`src/rtl/dlfloat16_vec_acc.sv`:
```
// Sums a DLFloat16 vector via an external dlfloat16_add; 1 elem/cycle, result 1 cycle (single) / 2 cycles (multi) after last.
// Backpressure: in_ready drops in FLUSH and HOLD; HOLD keeps the result until out_ready.
module dlfloat16_vec_acc #(
  parameter int CNT_W = 8
) (
  input  logic             clk,
  input  logic             rst,
  input  logic             flush,
  input  logic             in_valid,
  output logic             in_ready,
  input  logic [15:0]      in_data,
  input  logic             in_last,
  output logic [15:0]      add_a,
  output logic [15:0]      add_b,
  input  logic [15:0]      add_sum,
  output logic             out_valid,
  input  logic             out_ready,
  output logic [15:0]      out_data,
  output logic [CNT_W-1:0] out_count
);

  typedef enum logic [1:0] {EMPTY, ACC, FLUSH, HOLD} state_t;

  state_t           state;
  logic [15:0]      acc_q;
  logic [15:0]      opnd_q;
  logic             opnd_vld;
  logic [CNT_W-1:0] cnt_q;
  logic             in_hs;
  logic             out_hs;

  assign in_ready  = (state == EMPTY) || (state == ACC);
  assign out_valid = (state == HOLD);
  assign in_hs     = in_valid && in_ready && !flush;
  assign out_hs    = out_valid && out_ready && !flush;

  assign add_a     = acc_q;
  assign add_b     = opnd_q;
  assign out_data  = acc_q;
  assign out_count = cnt_q;

  always_ff @(posedge clk or posedge rst) begin
    if (rst) begin
      state    <= EMPTY;
      acc_q    <= '0;
      opnd_q   <= '0;
      opnd_vld <= 1'b0;
      cnt_q    <= '0;
    end else if (flush) begin
      state    <= EMPTY;
      cnt_q    <= '0;
      opnd_vld <= 1'b0;
    end else begin
      case (state)
        EMPTY: begin
          // The adder mishandles zero-exponent operands, so the first element seeds acc_q directly.
          if (in_hs) begin
            acc_q <= in_data;
            cnt_q <= CNT_W'(1);
            state <= in_last ? HOLD : ACC;
          end
        end
        ACC: begin
          if (opnd_vld) begin
            acc_q    <= add_sum;
            opnd_vld <= 1'b0;
          end
          if (in_hs) begin
            opnd_q   <= in_data;
            opnd_vld <= 1'b1;
            cnt_q    <= (cnt_q == {CNT_W{1'b1}}) ? cnt_q : cnt_q + CNT_W'(1);
            if (in_last) state <= FLUSH;
          end
        end
        FLUSH: begin
          acc_q    <= add_sum;
          opnd_vld <= 1'b0;
          state    <= HOLD;
        end
        HOLD: begin
          if (out_hs) begin
            state    <= EMPTY;
            cnt_q    <= '0;
            opnd_vld <= 1'b0;
          end
        end
        default: state <= EMPTY;
      endcase
    end
  end

endmodule

```
`config.mk`:
```
export PLATFORM = ihp-sg13g2
export DESIGN_NAME = dlfloat16_vec_acc
export DESIGN_NICKNAME = d
export VERILOG_FILES = /design/src/rtl/dlfloat16_vec_acc.sv
export SDC_FILE = /design/constraint.sdc
export NUM_CORES = 1
export LEC_CHECK = 0
export ABC_CLOCK_PERIOD_IN_PS = 1000
export BUFFER_PORTS_ARGS = -buffer_cell sg13g2_buf_2
export CAP_MARGIN = 15
export CELL_PAD_IN_SITES_DETAIL_PLACEMENT = 1
export CELL_PAD_IN_SITES_GLOBAL_PLACEMENT = 1
export CORE_MARGIN = 22
export CORE_UTILIZATION = 36
export DETAILED_ROUTE_END_ITERATION = 10
export HOLD_SLACK_MARGIN = 0.1
export MAX_ROUTING_LAYER = Metal4
export PLACE_DENSITY = 0.76
export SYNTH_ARGS = -nofsm -noshare
export SYNTH_HDL_FRONTEND = slang
export SYNTH_SLANG_ARGS = --single-unit
export TNS_END_PERCENT = 20
```
`constraint.sdc`:
```
create_clock -name clk -period 1 [get_ports clk]
set_input_delay 0.1 -clock clk [delete_from_list [all_inputs] [get_ports clk]]
set_output_delay 0.1 -clock clk [all_outputs]
set_load 0.02 [all_outputs]
```
== After elaboration in Yosys (flattened, before gate mapping) ==
Index checks and enable logic that the tools add are counted.
Operators by class
  $add $sub $neg: 1
  $mul: 0
  div/mod/pow operators: 0
  order comparisons: 0
  equal/unequal tests: 11
  shift-type cells: 0
  muxes and demuxes: 20
  bitwise operators: 1
  reduce and logical (&&, ||, !) cells: 15
Operators by type and width (number)
  $pmux W16 S3: 1
  $mux W8: 5
  $mux W16: 2
  $pmux W8 S3: 1
  $mux W2: 6
  $ne A3 B3 Y1 const B: 4
  $add A8 B1 Y8 const B: 1
  $eq A8 B8 Y1 const B: 1
  $pmux W2 S4: 1
  $reduce_and A4 Y1: 2
  $reduce_bool A4 Y1: 2
  $reduce_and A5 Y1: 1
  $eq A2 B2 Y1 const B: 2
  $logic_and A1 B1 Y1: 4
  $ne A2 B2 Y1 const B: 2
  $mux W1: 3
  $ne A3 B2 Y1 const B: 1
  $pmux W1 S3: 1
  $reduce_and A3 Y1: 1
  $reduce_bool A3 Y1: 1
  $eq A2 B1 Y1 const B: 1
  $logic_not A2 Y1: 1
  $reduce_and A2 Y1: 1
  $logic_not A1 Y1: 1
  other kinds (2): 2
Storage, ports and cells
  bits in registers: 43
  latch bits: 0
  bits in writable memories: 0
  memory bits (read-only): 0
  input bits: 38
  memories kept: 0

== Longest topological paths before layout ==
Gate-level depths: netlist of run 1.
  depth after elaboration: 7
  gate-level depth with buffers: 6
  depth with buffers taken out: 4

== Least setup slack after synthesis of run 1 ==
No wires, ideal clock.
  path type: reg-to-reg
  from: register state[1]
  to: register acc_q[10] (netlist: add_a[10])
  setup time: 0.122 ns
  data arrival time: 0.961 ns
  setup slack: -0.083 ns
  stages on the path, launching flop included: 7
  buffers on the path: 2
  path through: dfrbpq_1 -> buf_8 -> inv_1 -> a21o_1 -> a21oi_2 -> buf_8 -> mux2_1
On the way
  word-level cells in the longest chain between the ends: 6
  elaborated cells on any way between the ends: 11
  classes of those cells: eq/ne: 4; mux: 1; reduce/logical: 6
Ends and longest elaborated chain
  start: declaration: line 24  | state_t state;
  start signal: assignment: line 60  | state <= in_last ? HOLD : ACC;
  $eq A2 B1 Y1 / $logic_not A2 Y1 (equally long branches): line 32  | assign in_ready = (state == EMPTY) || (state == ACC);
  $logic_or A1 B1 Y1 (*): line 32
  named net in_ready: line 10  | output logic in_ready,
  $logic_and A1 B1 Y1 (*) (2 in a row): line 34  | assign in_hs = in_valid && in_ready && !flush;
  $ne A2 B2 Y1 (no line) (*)
  $reduce_and A4 Y1 (no line) (*)
  end signal: assignment: line 58  | acc_q <= in_data;
  end signal: assignment: line 65  | acc_q <= add_sum;
  end signal: assignment: line 76  | acc_q <= add_sum;
  end: declaration: line 25  | logic [15:0] acc_q;
Mark *: on every way through the listed nets, which the timed path passes. The rest lies on a longest branch.
A chain may end at the register's enable or synchronous reset.

== Final worst setup path of run 1 ==
  from: register state[1]
  to: register cnt_q[2] (netlist: out_count[2])
On the way
  word-level cells in the longest chain between the ends: 6
  elaborated cells on any way between the ends: 16
  classes of those cells: eq/ne: 6; mux: 2; reduce/logical: 8
Ends and longest elaborated chain
  $eq A2 B1 Y1 / $logic_not A2 Y1 (equally long branches): line 32, 54
  $logic_or A1 B1 Y1: line 32
  $logic_and A1 B1 Y1 (2 in a row): line 34
  $ne A3 B3 Y1 (no line)
  $reduce_and A5 Y1 (no line)
  end signal: assignment: line 71  | cnt_q <= (cnt_q == {CNT_W{1'b1}}) ? cnt_q : cnt_q + CNT_W'(1);
  end: declaration: line 28  | logic [CNT_W-1:0] cnt_q;
Several ways; a longest one is shown, not always the timed one.

==> metrics.md, run 1 <==
| Metric | Value |
|---|---|
| Status | `completed` |
| Hold Fails Final Rpt | `0` |
| PwrDens | `954 mW/mm2` |
| H-tree levels | `3` |
| Die Y-Extent | `148 um` |
| Ranking of synthesized cells by area | `dfrbpq_1 54%, mux2_1 20%, buf_1 3.1%, mux2_2 3.0%, buf_8 3.0%` |
| Total grt overflow | `0` |
| Pin count of the biggest net entering global routing | `9` |
| Worst-margin pin slew | `between 0.2 and 0.25 ns` |
| CP Class | `flip-flop to flip-flop` |
| Synthesis Warnings | `1` |
| Finished Cell Area | `0.00553 mm2` |
| Synth top area share | `53.6%` |
| Share of layout cells above drive strength 1 | `41.9%` |
| ANT nets after route | `0` |
| I/O pins | `96` |
| Antenna violations before repair | `0` |
| Mapped Nets | `222` |
| Vias per cell | `5.49` |
| Multi-input logic area | `around 0.0016 mm2` |
| Number of DRC markers in iteration 0 | `98` |
| Die width | `148 um` |
| Max-fanout violation count | `0` |
| Die area | `0.0220 mm2` |
| VDD IR max | `~8 mV` |
| Clock transition at path regs | `0.05 ns` |
| WP data arrival | `1.10 ns` |
| Final period utilization | `99.1%` |
| Routed Wire Length | `roughly 10,000 um` |
| Final nets | `365` |
| Hpwl dp | `7810 um` |
| Latest clock arrival within the worst-skew pair | `0.24 ns` |
| Syn avg cell area | `21.4 um2` |
| Slew Viols, Final | `0` |
| Final setup violation count | `0` |
| First-pass GRT wire length | `approximately 15,000 um` |
| Skew final | `0.0103 ns` |
| Startpoint Class | `flip-flop` |
| Row cnt | `27` |
| R2r worst-path depth | `7` |
| Fill count | `693` |
| Port Buf Inserts | `95` |
| Drt pass-1 iters | `4` |
| Ant. Diodes | `0` |
| Relative slew slack | `90.9%` |
| CTS tree | `built` |
| Sum of negative setup slack | `0 ns` |
| Total GRT Usage | `8.80%` |
| Synth Register Bits | `43` |
| Gate Count Post-Synth | `~180` |
| Initial Util | `37.0%` |
| Critical path endpoint category | `flip-flop` |
| Synthesized cell area | `0.00393 mm2` |
| Period minus WS final | `slightly below 1 ns` |
| CORE AREA | `0.0106 mm2` |
| Final core occ | `52.0%` |
| Yosys cell types | `29` |
| CTS Sinks | `43` |
| Clk root buf | `buf_4` |
| Tightest Hold Check Type | `input port to asynchronous set/reset pin` |
| Post-synthesis sequential area ratio | `53.6%` |
| DR WL/cell | `30.5 um` |
| Area delta synth->final | `40.8%` |
| Max Fanout on Critical Path | `6` |
| R2r startpoint | `state[1]` |
| Max-Cap Viols | `0` |
| FF-to-FF setup slack | `0.009 ns` |
| RD Place Congestion | `0.684` |
| Total leakage power | `332 nW` |
| RSZ-0062 raised after global routing | `yes` |
| Max Clk Rate | `1010 MHz` |
| Worst reg2reg path endpoint | `out_count[2]` |
| Via Count | `1,822` |
| CTS buffer count | `9` |
| Sequential cell area | `0.00211 mm2` |
| Crit path required time | `1.11 ns` |
| Clock tree buffer depth | `2` |
| Vias in the first global route | `approximately 2,100` |
| Cell type with the largest total area after synthesis | `dfrbpq_1` |
| Tap Count | `0` |
| Placed Instance Area | `0.00492 mm2` |
| DRC viols | `0` |
[per-layer routing]
layer	vias up	GRT usage (%)	routed length, um
Metal3	10	9.91	4430
Metal2	849	16.1	5660
Metal1	963	-	-
Metal4	0	0	37
Metal5	-	-	0
[area by class of cell]
type / count / area share [%]
Clock inverter: 5 / 0.492
Clock buffer: 11 / 2.62
Sequential cell: 43 / 38.1
Inverter: 8 / 0.853
Timing Repair Buffer: 155 / 29.8
Multi-Input combinational cell: 110 / 28.1
[critical path, stage by stage (launching register included)]
cell and delay (ns):
dfrbpq_2 0.22, nand2b_1 0.12, buf_2 0.10, buf_2 0.08, nor2_2 0.12, buf_2 0.13, a22oi_1 0.06, o21ai_1 0.04
[flip-flops by register name, summed over array words and instances (netlist names)]
signal     flops
add_b         16
out_count      8
add_a         16
state          2
opnd_vld       1
[cell usage after synthesis]
master,count
nor2_2,1
and2_1,4
nor3_1,3
inv_1,8
and3_1,4
buf_1,17
nand3b_1,2
nor2b_1,3
a221oi_1,1
dfrbpq_1,43
a21oi_1,4
buf_4,1
a21o_1,2
nand4_1,4
o21ai_1,6
xor2_1,1
nor2_1,5
a21oi_2,2
nand3_1,5
and4_1,1
mux2_1,43
mux2_2,6
nor2b_2,1
nor4_1,2
a22oi_1,5
buf_8,5
or3_1,1
nand2_1,3
nand2b_1,1
[worst max path at each step]
stage,startpoint,end,depth (start not counted)
floorplan,state[0],add_a[10],4
global placement,state[1],add_b[11],5
detailed placement,state[1],out_count[4],5
CTS,state[0],out_count[6],7
global route,state[1],out_count[2],7
finish,state[1],out_count[2],7
[placed cells by master (no fill, tap or decap), drive strengths merged]
cell / netlist / layout
nor3: 3 / 3
nand2b: 1 / 1
and4: 1 / 1
nand2: 3 / 3
and2: 4 / 4
o21ai: 6 / 6
inv: 8 / 13
nand4: 4 / 4
or3: 1 / 1
buf: 23 / 146
a221oi: 1 / 1
a21oi: 6 / 6
a22oi: 5 / 5
nand3b: 2 / 2
nor4: 2 / 2
mux2: 49 / 49
nor2b: 4 / 4
dlygate4sd3: 0 / 20
dfrbpq: 43 / 43
xor2: 1 / 1
a21o: 2 / 2
and3: 4 / 4
nor2: 6 / 6
nand3: 5 / 5
[stage by stage]
step / setup WS, ns / power [W] / instances / hold slack [ns]
after global placement: 0.0251 / 0.00443 / 291 / 0.271
after CTS: -0.00553 / 0.00530 / 329 / 0.127
after floorplan: -0.0528 / 0.00384 / 184 / 0.187
final: 0.00917 / 0.00528 / 332 / 0.137
after detailed placement: -0.0302 / 0.00446 / 291 / 0.267
after global routing: -0.0632 / 0.00549 / 332 / 0.129
[power by group]
group | internal [W] | switching [W]
Combinational | 0.000756 | 0.000736
Clock | 0.000368 | 0.000423
Sequential | 0.00283 | 0.000166
Total | 0.00395 | 0.00133
[kinds of logic (layout without fill, tap and decap cells)]
family / after synthesis / after routing / share of synthesized area, %
multiplexers: 49 / 49 / 22.9
buffers and inverters: 31 / 179 / 7.62
AO/OA/AOI/OAI: 20 / 20 / 5.44
AND/OR/NAND/NOR: 40 / 40 / 10.1
XOR/XNOR: 1 / 1 / 0.369
flip-flops: 43 / 43 / 53.6
[repair_timing]
item                                    4_1_cts  5_1_grt
endpoints found under the setup margin       12       23
resized for setup                             5        7
setup buffers                                 2        3
pin swaps                                     0        7
hold buffers                                 20        0
endpoints found under the hold margin        19        0
Power figures use the tool's default switching activity.
==> run 2: changes to the inputs <==
PLACE_DENSITY = default   (was 0.76)
PLACE_DENSITY_LB_ADDON = 0.2   (was default)
==> metrics.md, run 2 (synthesis results as in run 1) <==
| Metric | Value |
|---|---|
| CORE AREA | `0.0106 mm2 (unchanged)` |
| Total power | `0.00525 W (was 0.00528 W)` |
| Row cnt | `27 (unchanged)` |
| Worst-margin pin slew | `0.214 ns (was 0.228 ns)` |
| Clock power frac | `14.5% (was 15.0%)` |
| Hold Fails Final Rpt | `0 (unchanged)` |
| Hold Startpoint | `in_valid` |
| Critical path endpoint category | `flip-flop (unchanged)` |
| I/O pins | `96 (unchanged)` |
| Die width | `148 um (unchanged)` |
| CTS tree | `built (unchanged)` |
| Latest clock arrival within the worst-skew pair | `0.23 ns (was 0.24 ns)` |
| Vias per cell | `5.57 (was 5.49)` |
| Number of DRC markers in iteration 0 | `105 (was 98)` |
| Tap Count | `0 (unchanged)` |
| Crit path required time | `1.10 ns (was 1.11 ns)` |
| PwrDens | `963 mW/mm2 (was 954 mW/mm2)` |
| Ant. Diodes | `0 (unchanged)` |
| Antenna violations before repair | `0 (unchanged)` |
| Commonest cells after routing, fill and taps aside | `103 x buf_2, 43 x mux2_1, 40 x dfrbpq_1 (was 102 x buf_2, 43 x mux2_1, 41 x dfrbpq_1)` |
| Final period utilization | `96.6% (was 99.1%)` |
| Startpoint Class | `flip-flop (unchanged)` |
| R2r startpoint | `state[1] (unchanged)` |
| WP data arrival | `1.06 ns (was 1.10 ns)` |
| Total leakage power | `336 nW (was 332 nW)` |
| Skew final | `0.00339 ns (was 0.0103 ns)` |
| RSZ-0062 raised after global routing | `yes (unchanged)` |
| Total grt overflow | `0 (unchanged)` |
| Clock transition at path regs | `0.04 ns (was 0.05 ns)` |
| Hpwl dp | `7620 um (was 7810 um)` |
| Total GRT Usage | `8.22% (was 8.80%)` |
| Placed Instance Area | `0.00483 mm2 (was 0.00492 mm2)` |
| Fill count | `698 (was 693)` |
| DR WL/cell | `30.2 um (was 30.5 um)` |
| R2r worst-path depth | `5 (was 7)` |
| Area delta synth->final | `38.6% (was 40.8%)` |
| VDD IR max | `10.1 mV (was 8.01 mV)` |
| Status | `completed (unchanged)` |
| Clock tree buffer depth | `2 (unchanged)` |
| Vias in the first global route | `1,994 (was 2,089)` |
| Flop pwr share | `57.1% (was 56.7%)` |
| Period minus WS final | `0.966 ns (was 0.991 ns)` |
| FF-to-FF setup slack | `0.03 ns (was 0.009 ns)` |
| Cell Int Power | `0.00394 W (was 0.00395 W)` |
| Hold worst-path end | `out_count[6]` |
| Max Fanout on Critical Path | `6 (unchanged)` |
| Initial Util | `37.0% (unchanged)` |
| Finished Cell Area | `0.00545 mm2 (was 0.00553 mm2)` |
| Combinational share of power | `28.4% (was 28.3%)` |
| Pin count of the biggest net entering global routing | `9 (unchanged)` |
| Final nets | `358 (was 365)` |
| CP Class | `flip-flop to flip-flop (unchanged)` |
| Clk root buf | `buf_4 (unchanged)` |
| Max-Cap Viols | `0 (unchanged)` |
| Max Clk Rate | `1040 MHz (was 1010 MHz)` |
| Relative slew slack | `91.5% (was 90.9%)` |
| CTS buffer count | `9 (unchanged)` |
| WHS | `0.131 ns (was 0.137 ns)` |
| Via Count | `1,806 (was 1,822)` |
| Cells on Worst Hold Path | `3` |
| Psw | `0.00130 W (was 0.00133 W)` |
| Routed Wire Length | `9780 um (was 10,100 um)` |
| Tightest Hold Check Type | `input port to flip-flop (was input port to asynchronous set/reset pin)` |
| Die area | `0.0220 mm2 (unchanged)` |
| DRC viols | `0 (unchanged)` |
| First-pass GRT wire length | `14,200 um (was 15,000 um)` |
| Port Buf Inserts | `95 (unchanged)` |
| RD Place Congestion | `0.709 (was 0.684)` |
| CTS Sinks | `43 (unchanged)` |
| Drt pass-1 iters | `4 (unchanged)` |
| Final setup violation count | `0 (unchanged)` |
| ANT nets after route | `0 (unchanged)` |
| Slew Viols, Final | `0 (unchanged)` |
| Share of layout cells above drive strength 1 | `42.9% (was 41.9%)` |
| Max-fanout violation count | `0 (unchanged)` |
| Die Y-Extent | `148 um (unchanged)` |
| Worst reg2reg path endpoint | `out_count[4] (was out_count[2])` |
| H-tree levels | `3 (unchanged)` |
| Most common cell after layout, fill and taps aside | `buf_2 (unchanged)` |
| Switching share of power | `24.8% (was 25.1%)` |
run 2: area by class of cell:
| type | instances | area [um2] | share of cell area [%] |
|---|---|---|---|
| timing repair buffer | 148 | 1580 | 29.0 |
| multi-input combinational | 110 | 1540 | 28.3 |
| sequential | 43 | 2110 | 38.8 |
| clock inverter | 5 | 27.2 | 0.500 |
| clock buffer | 10 | 138 | 2.53 |
| inverter | 8 | 47.2 | 0.866 |
run 2: through the flow:
step	util (%)	setup slack, ns	TNS, ns	std cells
floorplan	-	-0.0528	-0.601	184
global placement	45.4	-0.0361	-0.278	283
detailed placement	45.4	-0.0452	-0.342	283
CTS	50.0	-0.0000906	-0.0000906	317
global route	51.3	-0.0201	-0.146	324
finish	51.3	0.0342	0	324
run 2: worst max path at each step:
stage	from	slack, ns	depth (start not counted)	endpoint
after detailed placement	state[1]	-0.05	5	out_count[4]
after CTS	state[0]	-0.00009	5	out_count[0]
after floorplan	state[0]	-0.05	4	add_a[10]
after global routing	state[1]	-0.02	6	out_count[5]
final	state[1]	0.03	5	out_count[4]
after global placement	state[1]	-0.04	5	out_count[4]
run 2: metal layers:
metal / routed length, um / share of wire (%) / track usage [%]
Metal5: 0 / 0 / -
Metal3: 4210 / 43 / 9.03
Metal2: 5530 / 57 / 15.4
Metal4: 47 / 0.48 / 0
run 2: timing repair:
| item | CTS | global route |
|---|---|---|
| setup endpoints to repair | 19 | 21 |
| resized for setup | 3 | 8 |
| gates cloned | 0 | 0 |
| endpoints found under the hold margin | 19 | 0 |
| pin swaps | 0 | 2 |
| hold buffers | 19 | 0 |
| setup buffers | 0 | 7 |
run 2: power by group through the flow:
stage | Combinational, W | Clock, W | Sequential (W)
4_1_cts | 0.00147 | 0.000787 | 0.00301
6_report | 0.00149 | 0.000759 | 0.00300
5_1_grt | 0.00158 | 0.000845 | 0.00304
3_3_place_gp | 0.00140 | 0 | 0.00302
3_5_place_dp | 0.00141 | 0 | 0.00303
2_1_floorplan | 0.000634 | 0 | 0.00320
run 2: critical path, stage by stage, from the launching register on:
cell      delay (ns)
dfrbpq_2        0.22
nand2b_1        0.11
buf_1           0.12
nor2_2          0.13
a21oi_1         0.13
o21ai_1         0.12
